`config.mk`:
```
export PLATFORM = asap7
export DESIGN_NAME = cc_demux14
export DESIGN_NICKNAME = d
export VERILOG_FILES = /design/src/rtl/cc_demux14.sv
export SDC_FILE = /design/constraint.sdc
export NUM_CORES = 1
export LEC_CHECK = 0
export BUFFER_PORTS_ARGS = -buffer_cell BUFx2_ASAP7_75t_R
export CAP_MARGIN = 20
export CORE_MARGIN = 1.5
export CORE_UTILIZATION = 55
export CORNER = BC
export DETAILED_ROUTE_END_ITERATION = 8
export GPL_ROUTABILITY_DRIVEN = 1
export PLACE_DENSITY = 0.85
export SETUP_SLACK_MARGIN = 30.0
export SYNTH_ARGS = -nofsm -noshare
export SYNTH_HDL_FRONTEND = slang
export SYNTH_SLANG_ARGS = --single-unit
```
`constraint.sdc`:
```
# times in ps, capacitances in fF
create_clock -name CC_DEMUX14_CLOCK_50 -period 320 [get_ports CC_DEMUX14_CLOCK_50]
set_input_delay 64 -clock CC_DEMUX14_CLOCK_50 [delete_from_list [all_inputs] [get_ports CC_DEMUX14_CLOCK_50]]
set_output_delay 64 -clock CC_DEMUX14_CLOCK_50 [all_outputs]
set_load 2 [all_outputs]
```
`src/rtl/cc_demux14.sv`:
```
// cc_demux14: 1-to-4 demultiplexer with a one-word holding register per output lane.
// The input handshake stalls only while the selected lane is full and not draining.
// A lane that drains and refills in the same cycle takes the new word with no bubble.
// Optional per-lane 8-bit transfer counters are enabled by defining CC_DEMUX14_COUNT_EN.
module cc_demux14 #(
  parameter int unsigned DEMUX14_DATAWIDTH = 4
) (
  input  logic                           CC_DEMUX14_CLOCK_50,
  input  logic                           CC_DEMUX14_RESET_InHigh,
  input  logic [DEMUX14_DATAWIDTH-1:0]   CC_DEMUX14_data_InBUS,
  input  logic [1:0]                     CC_DEMUX14_select_InBUS,
  input  logic                           CC_DEMUX14_valid_In,
  output logic                           CC_DEMUX14_ready_Out,
  output logic [4*DEMUX14_DATAWIDTH-1:0] CC_DEMUX14_z_OutBus,
  output logic [3:0]                     CC_DEMUX14_valid_OutBus,
`ifdef CC_DEMUX14_COUNT_EN
  output logic [31:0]                    CC_DEMUX14_count_OutBus,
`endif
  input  logic [3:0]                     CC_DEMUX14_ready_InBus
);

  localparam int unsigned W = DEMUX14_DATAWIDTH;

  logic [W-1:0] r_data [4];
  logic [3:0]   r_full;

  logic         w_in_xfer;
  logic [3:0]   w_lane_xfer;
  logic [3:0]   w_load;

  // Handshake decode: input accept, per-lane drain and per-lane load strobes.
  always_comb begin
    CC_DEMUX14_ready_Out = !r_full[CC_DEMUX14_select_InBUS] ||
                           CC_DEMUX14_ready_InBus[CC_DEMUX14_select_InBUS];
    w_in_xfer            = CC_DEMUX14_valid_In && CC_DEMUX14_ready_Out;
    w_lane_xfer          = r_full & CC_DEMUX14_ready_InBus;
    w_load               = 4'b0000;
    w_load[CC_DEMUX14_select_InBUS] = w_in_xfer;
  end

  // Lane state: load wins over drain so a simultaneous refill keeps the lane full.
  always_ff @(posedge CC_DEMUX14_CLOCK_50 or posedge CC_DEMUX14_RESET_InHigh) begin
    if (CC_DEMUX14_RESET_InHigh) begin
      r_full <= 4'b0000;
      for (int k = 0; k < 4; k++) begin
        r_data[k] <= '0;
      end
    end else begin
      for (int k = 0; k < 4; k++) begin
        if (w_load[k]) begin
          r_data[k] <= CC_DEMUX14_data_InBUS;
          r_full[k] <= 1'b1;
        end else if (w_lane_xfer[k]) begin
          r_full[k] <= 1'b0;
        end
      end
    end
  end

  // Lane outputs: full flag is the lane valid, data is held until the next load.
  always_comb begin
    CC_DEMUX14_valid_OutBus = r_full;
    CC_DEMUX14_z_OutBus     = '0;
    for (int k = 0; k < 4; k++) begin
      CC_DEMUX14_z_OutBus[k*W +: W] = r_data[k];
    end
  end

`ifdef CC_DEMUX14_COUNT_EN
  logic [7:0] r_count [4];

  // Per-lane transfer counters, wrapping naturally at 8 bits.
  always_ff @(posedge CC_DEMUX14_CLOCK_50 or posedge CC_DEMUX14_RESET_InHigh) begin
    if (CC_DEMUX14_RESET_InHigh) begin
      for (int k = 0; k < 4; k++) begin
        r_count[k] <= 8'd0;
      end
    end else begin
      for (int k = 0; k < 4; k++) begin
        if (w_lane_xfer[k]) begin
          r_count[k] <= r_count[k] + 8'd1;
        end
      end
    end
  end

  // Pack the counters, lane k in byte k.
  always_comb begin
    CC_DEMUX14_count_OutBus = '0;
    for (int k = 0; k < 4; k++) begin
      CC_DEMUX14_count_OutBus[8*k +: 8] = r_count[k];
    end
  end
`endif

endmodule

```
==> impl_metrics.json, run 1 <==
{
  "cp-start-kind": "input pin",
  "place_ws_ps": 85.2,
  "clkLatencyLatePin_ps": 34,
  "wl_m2_um": 104,
  "wl_m3_um": 142,
  "post_cts_resized": 0,
  "min_period_over_period_pct": 73.5,
  "cpMostUsedCell": "BUFx2",
  "ir_drop_mv": 4.90,
  "drtAntennaViolNets": 0,
  "relSlewSlack_pct": 61.6,
  "layout_setup_ws_ps": 84.9,
  "start_util_pct": 57.7,
  "p_total_uw": 252,
  "timing.setup.tns_ps": 0,
  "postCtsSetupBuffers": 0,
  "firstDrtPassIters": 2,
  "synth.avg_cell_area_sq_um": 0.144,
  "dr_wl_m4_um": 26,
  "crit_fanout": 14,
  "numClockSinks": 20,
  "placed_area_sq_um": 18.3,
  "synthTopCellsByArea": "DFFASRHQNx1 (53%), OA21x2 (12%), INVx1 (6.8%)",
  "path_cells": "BUFx2 -> OR3x1 -> OA211x2 -> AO21x1 -> BUFx2",
  "utilization_pct": 75.8,
  "vias_per_cell": 5.69,
  "synth_top_area_share_pct": 53.2,
  "yosysWarnings": 1,
  "switching_share_pct": 31.3,
  "crit_path_end_kind": "output pin",
  "worst_ep_required_time_ps": 256,
  "cts_buffer_depth": 2,
  "final-hold-violation-count": 0,
  "ys_seq_area_share_pct": 53.2,
  "status": "finished, final reports clean",
  "grt_pass1_wl_um": 487,
  "holdBufCountCts": 0,
  "multi_input_area_sq_um": 5.28,
  "dpl.hpwl_um": 237,
  "die_area_sq_um": 65.4,
  "drc": 0,
  "wirelength_um": 290,
  "cts_buffers": 3,
  "slew_violations": 0,
  "clk_pin_slew_ps": 25,
  "n_antenna_cell": 0,
  "syn_area_sq_um": 14.2,
  "fin_skew_ps": 1.94,
  "power_frac_clock_pct": 22.4,
  "crit_path_top_delay_cell": "OA211x2",
  "die_w_um": 8.09,
  "drtIter0Drc": 13,
  "avgRoutedWirePerCell_um": 1.53,
  "nFillCells": 139,
  "row_count": 18,
  "drive_above_1_share_pct": 43.1,
  "rsz0062_at_grt": "no",
  "die_h_um": 8.09,
  "topRoutingLayerUsed": "M5",
  "critPathArrivalTime_ps": 171,
  "period_needed_ps": 235,
  "crit_type": "input pin to output pin",
  "comb_power_share_pct": 34.4,
  "routabilityCongestion": 0.500,
  "clock.fmax_ghz": 4.25,
  "synth.ff_latch_count": 20,
  "grt_pass1_vias": 1042,
  "num_vias": 1076,
  "tightest_slew_ps": 123,
  "synth_area_leader_cell": "DFFASRHQNx1",
  "power_frac_seq_pct": 43.2,
  "cap_violations": 0,
  "grt_usage_pct": 5.59,
  "p_leak_nw": 8.29,
  "cts_tree": "built",
  "regArea_sq_um": 7.58,
  "io_buffers": 33,
  "layout.nets": 167,
  "root_buffer": "BUFx2",
  "htree_levels": 1,
  "syn_inst": 99,
  "grt_max_degree": 21,
  "ys_types": 19,
  "finalSetupViolCount": 0,
  "powerDensity_nw_per_um2": 13500,
  "hold_path.class": "input pin to flip-flop",
  "p_switching_uw": 79.0,
  "internal-power_uw": 173,
  "final_area_sq_um": 18.7,
  "grt_remaining_overflow": 0,
  "area_delta_synth_final_pct": 31.2,
  "io_pins": 34,
  "cp_slowest_stage_delay_ps": 25,
  "core-area_sq_um": 24.7
}
-- logic make-up after synthesis --
family / count (synthesis) / share of synthesized area (%)
buffers and inverters: 26 / 9.42
DFF: 20 / 53.2
AOI/OAI and AO/OA: 29 / 20.2
other: 1 / 0.307
and+or+nand+nor: 23 / 16.9
-- layout by cell type, fill, tap and decap left out --
master	netlist	routed
TIEHIx1	1	20
OR5x1	4	4
INVx4	1	1
AO21x1	9	9
NAND2x2	2	2
INVx2	1	1
NOR3x1	1	1
BUFx2	0	36
OR2x2	4	4
INVx1	22	22
OA21x2	17	17
OA211x2	3	3
OR4x1	4	4
NOR2x1	2	2
OR3x1	2	2
NAND2x1	3	3
DFFASRHQNx1	20	20
BUFx8	0	1
AND4x2	1	1
-- worst paths after layout --
kind | from | to | slack [ps] | cells past startpoint
min | CC_DEMUX14_ready_InBus[1] | CC_DEMUX14_valid_OutBus[1] | 45 | 3
min reg2reg | CC_DEMUX14_z_OutBus[1] | CC_DEMUX14_z_OutBus[1] | 50 | 2
max reg2reg | CC_DEMUX14_valid_OutBus[2] | CC_DEMUX14_z_OutBus[10] | 189 | 3
max | CC_DEMUX14_select_InBUS[0] | CC_DEMUX14_ready_Out | 85 | 5
max in group asynchronous | CC_DEMUX14_RESET_InHigh | CC_DEMUX14_z_OutBus[0] | 244 | 2
min in group asynchronous | CC_DEMUX14_RESET_InHigh | CC_DEMUX14_z_OutBus[15] | 54 | 2
-- Yosys cell counts --
cell type and number:
OR3x1 2, INVx2 1, BUFx3 1, NAND2x2 2
NOR3x1 1, OR4x1 4, NOR2x1 2, BUFx6f 1
OA211x2 3, AND4x2 1, OR5x1 4, NAND2x1 3
INVx1 22, AO21x1 9, OA21x2 17, DFFASRHQNx1 20
OR2x2 4, TIEHIx1 1, INVx4 1
-- state kept, by name, indices dropped and copies added (netlist names) --
register,count
CC_DEMUX14_valid_OutBus,4
CC_DEMUX14_z_OutBus,16
-- critical path, delay by kind of cell --
family | cells | cell delay [ps]
AO/OA/AOI/OAI | 2 | 41
buffers and inverters | 2 | 39
AND/OR/NAND/NOR | 1 | 24
-- power by group through the flow --
stage                     Combinational [mW]  Clock, mW  Sequential (mW)
final                                 0.0868     0.0565            0.109
after global routing                  0.0915     0.0598            0.110
after CTS                             0.0879     0.0564            0.109
after detailed placement              0.0875          0            0.112
after global placement                0.0863          0            0.111
after floorplan                       0.0594          0            0.111
-- cell type report --
cell class | count | area share, %
inverters | 24 | 5.93
repair buffers | 33 | 12.9
tie cells | 20 | 4.68
well taps | 36 | 5.62
clock buffers | 4 | 2.11
flip-flops and latches | 20 | 40.6
multi-input cells | 52 | 28.2
-- metal layers --
metal  vias up  global-route usage [%]
M1         414                       -
M2         573                    12.0
M3          67                    10.9
M4          22                    1.91
M5           0                    2.56
M6           0                       0
M7           -                       0
-- metrics by stage --
stage | cells | hold slack (ps)
CTS | 189 | 45.0
finish | 189 | 45.1
floorplan | 118 | 52.2
detailed placement | 185 | 49.1
global route | 189 | 43.9
global placement | 185 | 48.8
Note: power is estimated with default switching activity, not from simulation.
==> run 2: changes to the inputs <==
Settings changed: CORE_UTILIZATION 55 to 46, PLACE_DENSITY 0.85 to 0.76.
Clock period 320 ps to 192 ps, I/O delays scaled along.
==> run 2 against run 1 <==
  * Global-route usage shrank 0.72 points
  * Largest cell class unchanged
  * Non-clock buffer count grew 3
  * Sequential share of layout area shrank 0.84 points
  * Total power grew 67%
  * The flow now finishes with violations (setup timing)
  * Register-to-register slack lost 130 ps
  * Sequential power grew 66%
  * Clock skew shrank 0.31 ps
  * Via count grew 0.56%
  * Critical path depth shrank 1
==> impl_metrics.json, run 2 (synthesis gave the netlist of run 1 again) <==
{
  "status": "complete, but fails checks",
  "violations": "setup timing",
  "crit_fanout": 2,
  "grt_usage_pct": 4.87,
  "drc": 0,
  "powerDensity_nw_per_um2": 22000,
  "multi_input_area_sq_um": 5.28,
  "row_count": 20,
  "die_w_um": 8.56,
  "core-area_sq_um": 29.7,
  "ir_drop_mv": 12.3,
  "clk_pin_slew_ps": 25,
  "num_vias": 1082,
  "slew_violations": 0,
  "grt_pass1_vias": 1034,
  "io_pins": 34,
  "drive_above_1_share_pct": 44.2,
  "p_leak_nw": 8.55,
  "cts_tree": "built",
  "fin_skew_ps": 1.63,
  "wirelength_um": 293,
  "mostFrequentLayoutCells": "BUFx2 (35), INVx1 (22), DFFASRHQNx1 (20), TIEHIx1 (20), OA21x2 (17)",
  "die_h_um": 8.56,
  "cts_buffer_depth": 2,
  "nFillCells": 172,
  "vias_per_cell": 5.52,
  "placed_area_sq_um": 18.6,
  "clkLatencyLatePin_ps": 34,
  "grt_pass1_wl_um": 473,
  "finalSetupViolCount": 1,
  "final_common_cell": "BUFx2",
  "holdBufCountCts": 0,
  "n_antenna_cell": 0,
  "rsz0062_at_grt": "yes",
  "hold_path.class": "input pin to flip-flop",
  "relSlewSlack_pct": 62.7,
  "area_delta_synth_final_pct": 34.0,
  "grt_max_degree": 21,
  "root_buffer": "BUFx2",
  "regArea_sq_um": 7.58,
  "path_buf_inv": 1,
  "cp_slowest_stage_delay_ps": 46,
  "htree_levels": 1,
  "cpLargestDelayFamily": "flip-flops",
  "avgRoutedWirePerCell_um": 1.49,
  "io_buffers": 33,
  "tightest_slew_ps": 119,
  "dpl.hpwl_um": 239,
  "numClockSinks": 20,
  "cap_violations": 0,
  "largest_reg_flops": 16,
  "drtAntennaViolNets": 0,
  "clock.fmax_ghz": 5.10,
  "crit_path_end_kind": "output pin",
  "cts_buffers": 3,
  "dr_wl_m4_um": 20,
  "final_area_sq_um": 19.1,
  "min_period_over_period_pct": 102,
  "worst_ep_required_time_ps": 154,
  "wl_m3_um": 148,
  "utilization_pct": 64.2,
  "start_util_pct": 47.9,
  "layout.nets": 170,
  "routabilityCongestion": 0.505,
  "die_area_sq_um": 73.3,
  "cp-start-kind": "flip-flop",
  "crit_type": "flip-flop to output pin",
  "critPathArrivalTime_ps": 158,
  "grt_remaining_overflow": 0,
  "drtIter0Drc": 17,
  "crit_path_top_delay_cell": "DFFASRHQNx1",
  "final-hold-violation-count": 0,
  "path_cells": "OR3x1 -> OA211x2 -> AO21x1 -> BUFx3",
  "period_needed_ps": 196,
  "layout_setup_ws_ps": -4.11,
  "wl_m2_um": 104,
  "topRoutingLayerUsed": "M5",
  "firstDrtPassIters": 3
}
==> run 2: changes by cell type in the layout (fill, tap and decap cells not counted), sizes merged <==
cell / before / now
BUF: 37 / 40
==> run 2: worst paths after layout <==
path	from	end	slack, ps	cells after the start
min	CC_DEMUX14_ready_InBus[3]	CC_DEMUX14_valid_OutBus[3]	20	3
min reg2reg	CC_DEMUX14_z_OutBus[3]	CC_DEMUX14_z_OutBus[3]	49	2
max in group asynchronous	CC_DEMUX14_RESET_InHigh	CC_DEMUX14_valid_OutBus[1]	143	2
max reg2reg	CC_DEMUX14_valid_OutBus[2]	CC_DEMUX14_z_OutBus[11]	59	4
max	CC_DEMUX14_valid_OutBus[2]	CC_DEMUX14_ready_Out	-4	4
min in group asynchronous	CC_DEMUX14_RESET_InHigh	CC_DEMUX14_z_OutBus[13]	29	2
==> run 2: cell type report <==
cell class	count	share of cell area (%)
multi-input combinational	52	27.7
clock buffer	4	2.06
tap	40	6.11
tie	20	4.58
timing repair buffer	36	14.1
inverter	24	5.81
sequential	20	39.7
==> run 2: through the flow <==
step	std cells	hold WS [ps]	setup WS, ps	setup TNS [ps]	total power [mW]
3_5_place_dp	191	49.1	18.0	0	0.333
6_report	196	19.9	-4.11	-4.11	0.420
4_1_cts	196	19.3	-4.90	-4.90	0.425
3_3_place_gp	191	49.1	18.7	0	0.331
2_1_floorplan	118	43.3	44.1	0	0.284
5_1_grt	196	18.3	-7.94	-7.94	0.435
==> run 2: where the power goes <==
group          leakage, nW  internal (mW)  switching (mW)
clock                0.283         0.0446          0.0476
sequential            2.40          0.172         0.00932
combinational         5.87         0.0741          0.0727
total                 8.55          0.290           0.130
==> run 2: routing by layer <==
metal | up-vias | track usage [%]
M7 | - | 0
M6 | 0 | 0
M5 | 0 | 2.58
M4 | 24 | 1.89
M3 | 64 | 10.4
M2 | 574 | 8.81
M1 | 420 | -
==> run 2: timing repair <==
action,CTS,global route
gates resized for setup,1,0
setup buffers,1,0
endpoints found under the setup margin,1,1
pin swaps,1,0
==> run 2: worst reg2reg max path, stage delays in order, from the launching register on <==
cell         delay [ps]
DFFASRHQNx1          46
BUFx3                16
NOR2x1               18
NOR3x1               22
OA21x2               21
==> run 3: changes to the inputs <==
Settings changed: CORE_UTILIZATION 46 to 48, CTS_BUF_LIST set to BUFx2_ASAP7_75t_R, HOLD_SLACK_MARGIN set to 15.0, PLACE_DENSITY 0.76 to 0.79.
==> run 3 against run 2 <==
  * The run still ends with setup timing unresolved
  * Register-to-register slack lost 14 ps
  * Final cell count is the same
  * Via count grew 1.8%
  * Global-route usage grew 0.31 points
  * Highest routed layer unchanged
==> impl_metrics.json, run 3 (synthesis gave the netlist of run 1 again) <==
{
  "grt_max_degree": 21,
  "multi_input_area_sq_um": 5.28,
  "firstDrtPassIters": 2,
  "status": "complete, but fails checks",
  "drc": 0,
  "hold_path.class": "input pin to flip-flop",
  "finalSetupViolCount": 1,
  "cap_violations": 0,
  "drive_above_1_share_pct": 44.9,
  "routabilityCongestion": 0.516,
  "grt_pass1_vias": 1036,
  "io_pins": 34,
  "worstHoldPathCells": 3,
  "drtAntennaViolNets": 0,
  "wirelength_um": 294,
  "clk_pin_slew_ps": 25,
  "num_vias": 1101,
  "mostFrequentLayoutCells": "BUFx2 (35), INVx1 (22), DFFASRHQNx1 (20), TIEHIx1 (20), OA21x2 (17)",
  "final_area_sq_um": 19.1,
  "htree_levels": 1,
  "dpl.hpwl_um": 241,
  "holdBufCountCts": 0,
  "grt_usage_pct": 5.18,
  "die_area_sq_um": 71.4,
  "placed_area_sq_um": 18.5,
  "fin_skew_ps": 2.19,
  "p_leak_nw": 8.66,
  "cp-start-kind": "flip-flop",
  "die_w_um": 8.45,
  "grt_remaining_overflow": 0,
  "clkLatencyLatePin_ps": 34,
  "area_delta_synth_final_pct": 34.0,
  "die_h_um": 8.45,
  "io_buffers": 33,
  "crit_path_end_kind": "output pin",
  "grt_pass1_wl_um": 466,
  "regArea_sq_um": 7.58,
  "timing.hold.ws_ps": 19.1,
  "period_needed_ps": 196,
  "place_inst": 189,
  "tightest_slew_ps": 118,
  "numClockSinks": 20,
  "root_buffer": "BUFx2",
  "rsz0062_at_grt": "yes",
  "violations": "setup timing",
  "worst_ep_required_time_ps": 154,
  "largest_reg_flops": 16,
  "clock.fmax_ghz": 5.10,
  "n_antenna_cell": 0,
  "cts_buffer_depth": 2,
  "final_cells": 196,
  "timing.setup.tns_ps": -3.99,
  "avgRoutedWirePerCell_um": 1.50,
  "row_count": 19,
  "critPathArrivalTime_ps": 158,
  "layout.nets": 172,
  "start_util_pct": 51.4,
  "cts_buffers": 3,
  "layout_setup_ws_ps": -3.99,
  "crit_type": "flip-flop to output pin",
  "core-area_sq_um": 27.7,
  "crit_fanout": 2,
  "slew_violations": 0,
  "nFillCells": 146,
  "vias_per_cell": 5.62,
  "powerDensity_nw_per_um2": 21100,
  "reg2regPathDepth": 5,
  "ir_drop_mv": 8.88,
  "relSlewSlack_pct": 63.2,
  "min_period_over_period_pct": 102,
  "final-hold-violation-count": 0,
  "cts_tree": "built",
  "final_common_cell": "BUFx2",
  "drtIter0Drc": 10,
  "p_total_uw": 403
}
-- run 3: cell count changes in the layout (fill, tap and decap cells not counted), sizes merged --
cell	delta
INV	+1
BUF	+1
-- run 3: routing by layer --
layer	share of wire [%]	vias up	GRT usage, %	routed length, um
M7	0	-	0	0
M6	0	0	0	0
M5	6.1	0	1.74	18
M4	12	20	2.13	35
M3	46	94	10.6	134
M2	36	563	10.9	106
M1	-	424	-	-
-- run 3: worst max-delay path: stages (launching register included) --
cell and delay (ps):
DFFASRHQNx1 46, OR3x1 22, OA211x2 25, AO21x1 16
BUFx3 14
-- run 3: worst paths after layout --
check / from / endpoint / slack [ps]
min in group asynchronous: CC_DEMUX14_RESET_InHigh / CC_DEMUX14_z_OutBus[14] / 29
hold / removal: CC_DEMUX14_ready_InBus[1] / CC_DEMUX14_valid_OutBus[1] / 19
setup reg to reg: CC_DEMUX14_valid_OutBus[2] / CC_DEMUX14_z_OutBus[8] / 45
setup / recovery: CC_DEMUX14_valid_OutBus[2] / CC_DEMUX14_ready_Out / -4
hold reg to reg: CC_DEMUX14_z_OutBus[0] / CC_DEMUX14_z_OutBus[0] / 49
max in group asynchronous: CC_DEMUX14_RESET_InHigh / CC_DEMUX14_valid_OutBus[0] / 144
-- run 3: per-stage QoR --
step	worst slack, ps	utilization (%)
6_report	-3.99	68.9
5_1_grt	-8.43	68.9
4_1_cts	-4.09	68.3
3_5_place_dp	20.1	66.9
3_3_place_gp	21.0	66.9
2_1_floorplan	44.1	-
-- run 3: final cells by class --
| class | instances | area share, % |
|---|---|---|
| clock buffer | 3 | 1.15 |
| timing repair buffer | 38 | 15.0 |
| tie | 20 | 4.58 |
| clock inverter | 1 | 0.306 |
| inverter | 24 | 5.81 |
| multi-input combinational | 52 | 27.7 |
| sequential | 20 | 39.7 |
| tap | 38 | 5.81 |
-- run 3: power by group --
part	switching, mW	internal [mW]
sequential	0.00927	0.172
combinational	0.0738	0.0754
clock	0.0498	0.0231
total	0.133	0.270
-- run 3: timing repair --
| action | CTS | global route |
|---|---|---|
| resized for setup | 1 | 0 |
| gates cloned | 0 | 0 |
| setup buffers | 1 | 2 |
| setup endpoints to repair | 1 | 2 |
| pin swaps | 1 | 2 |
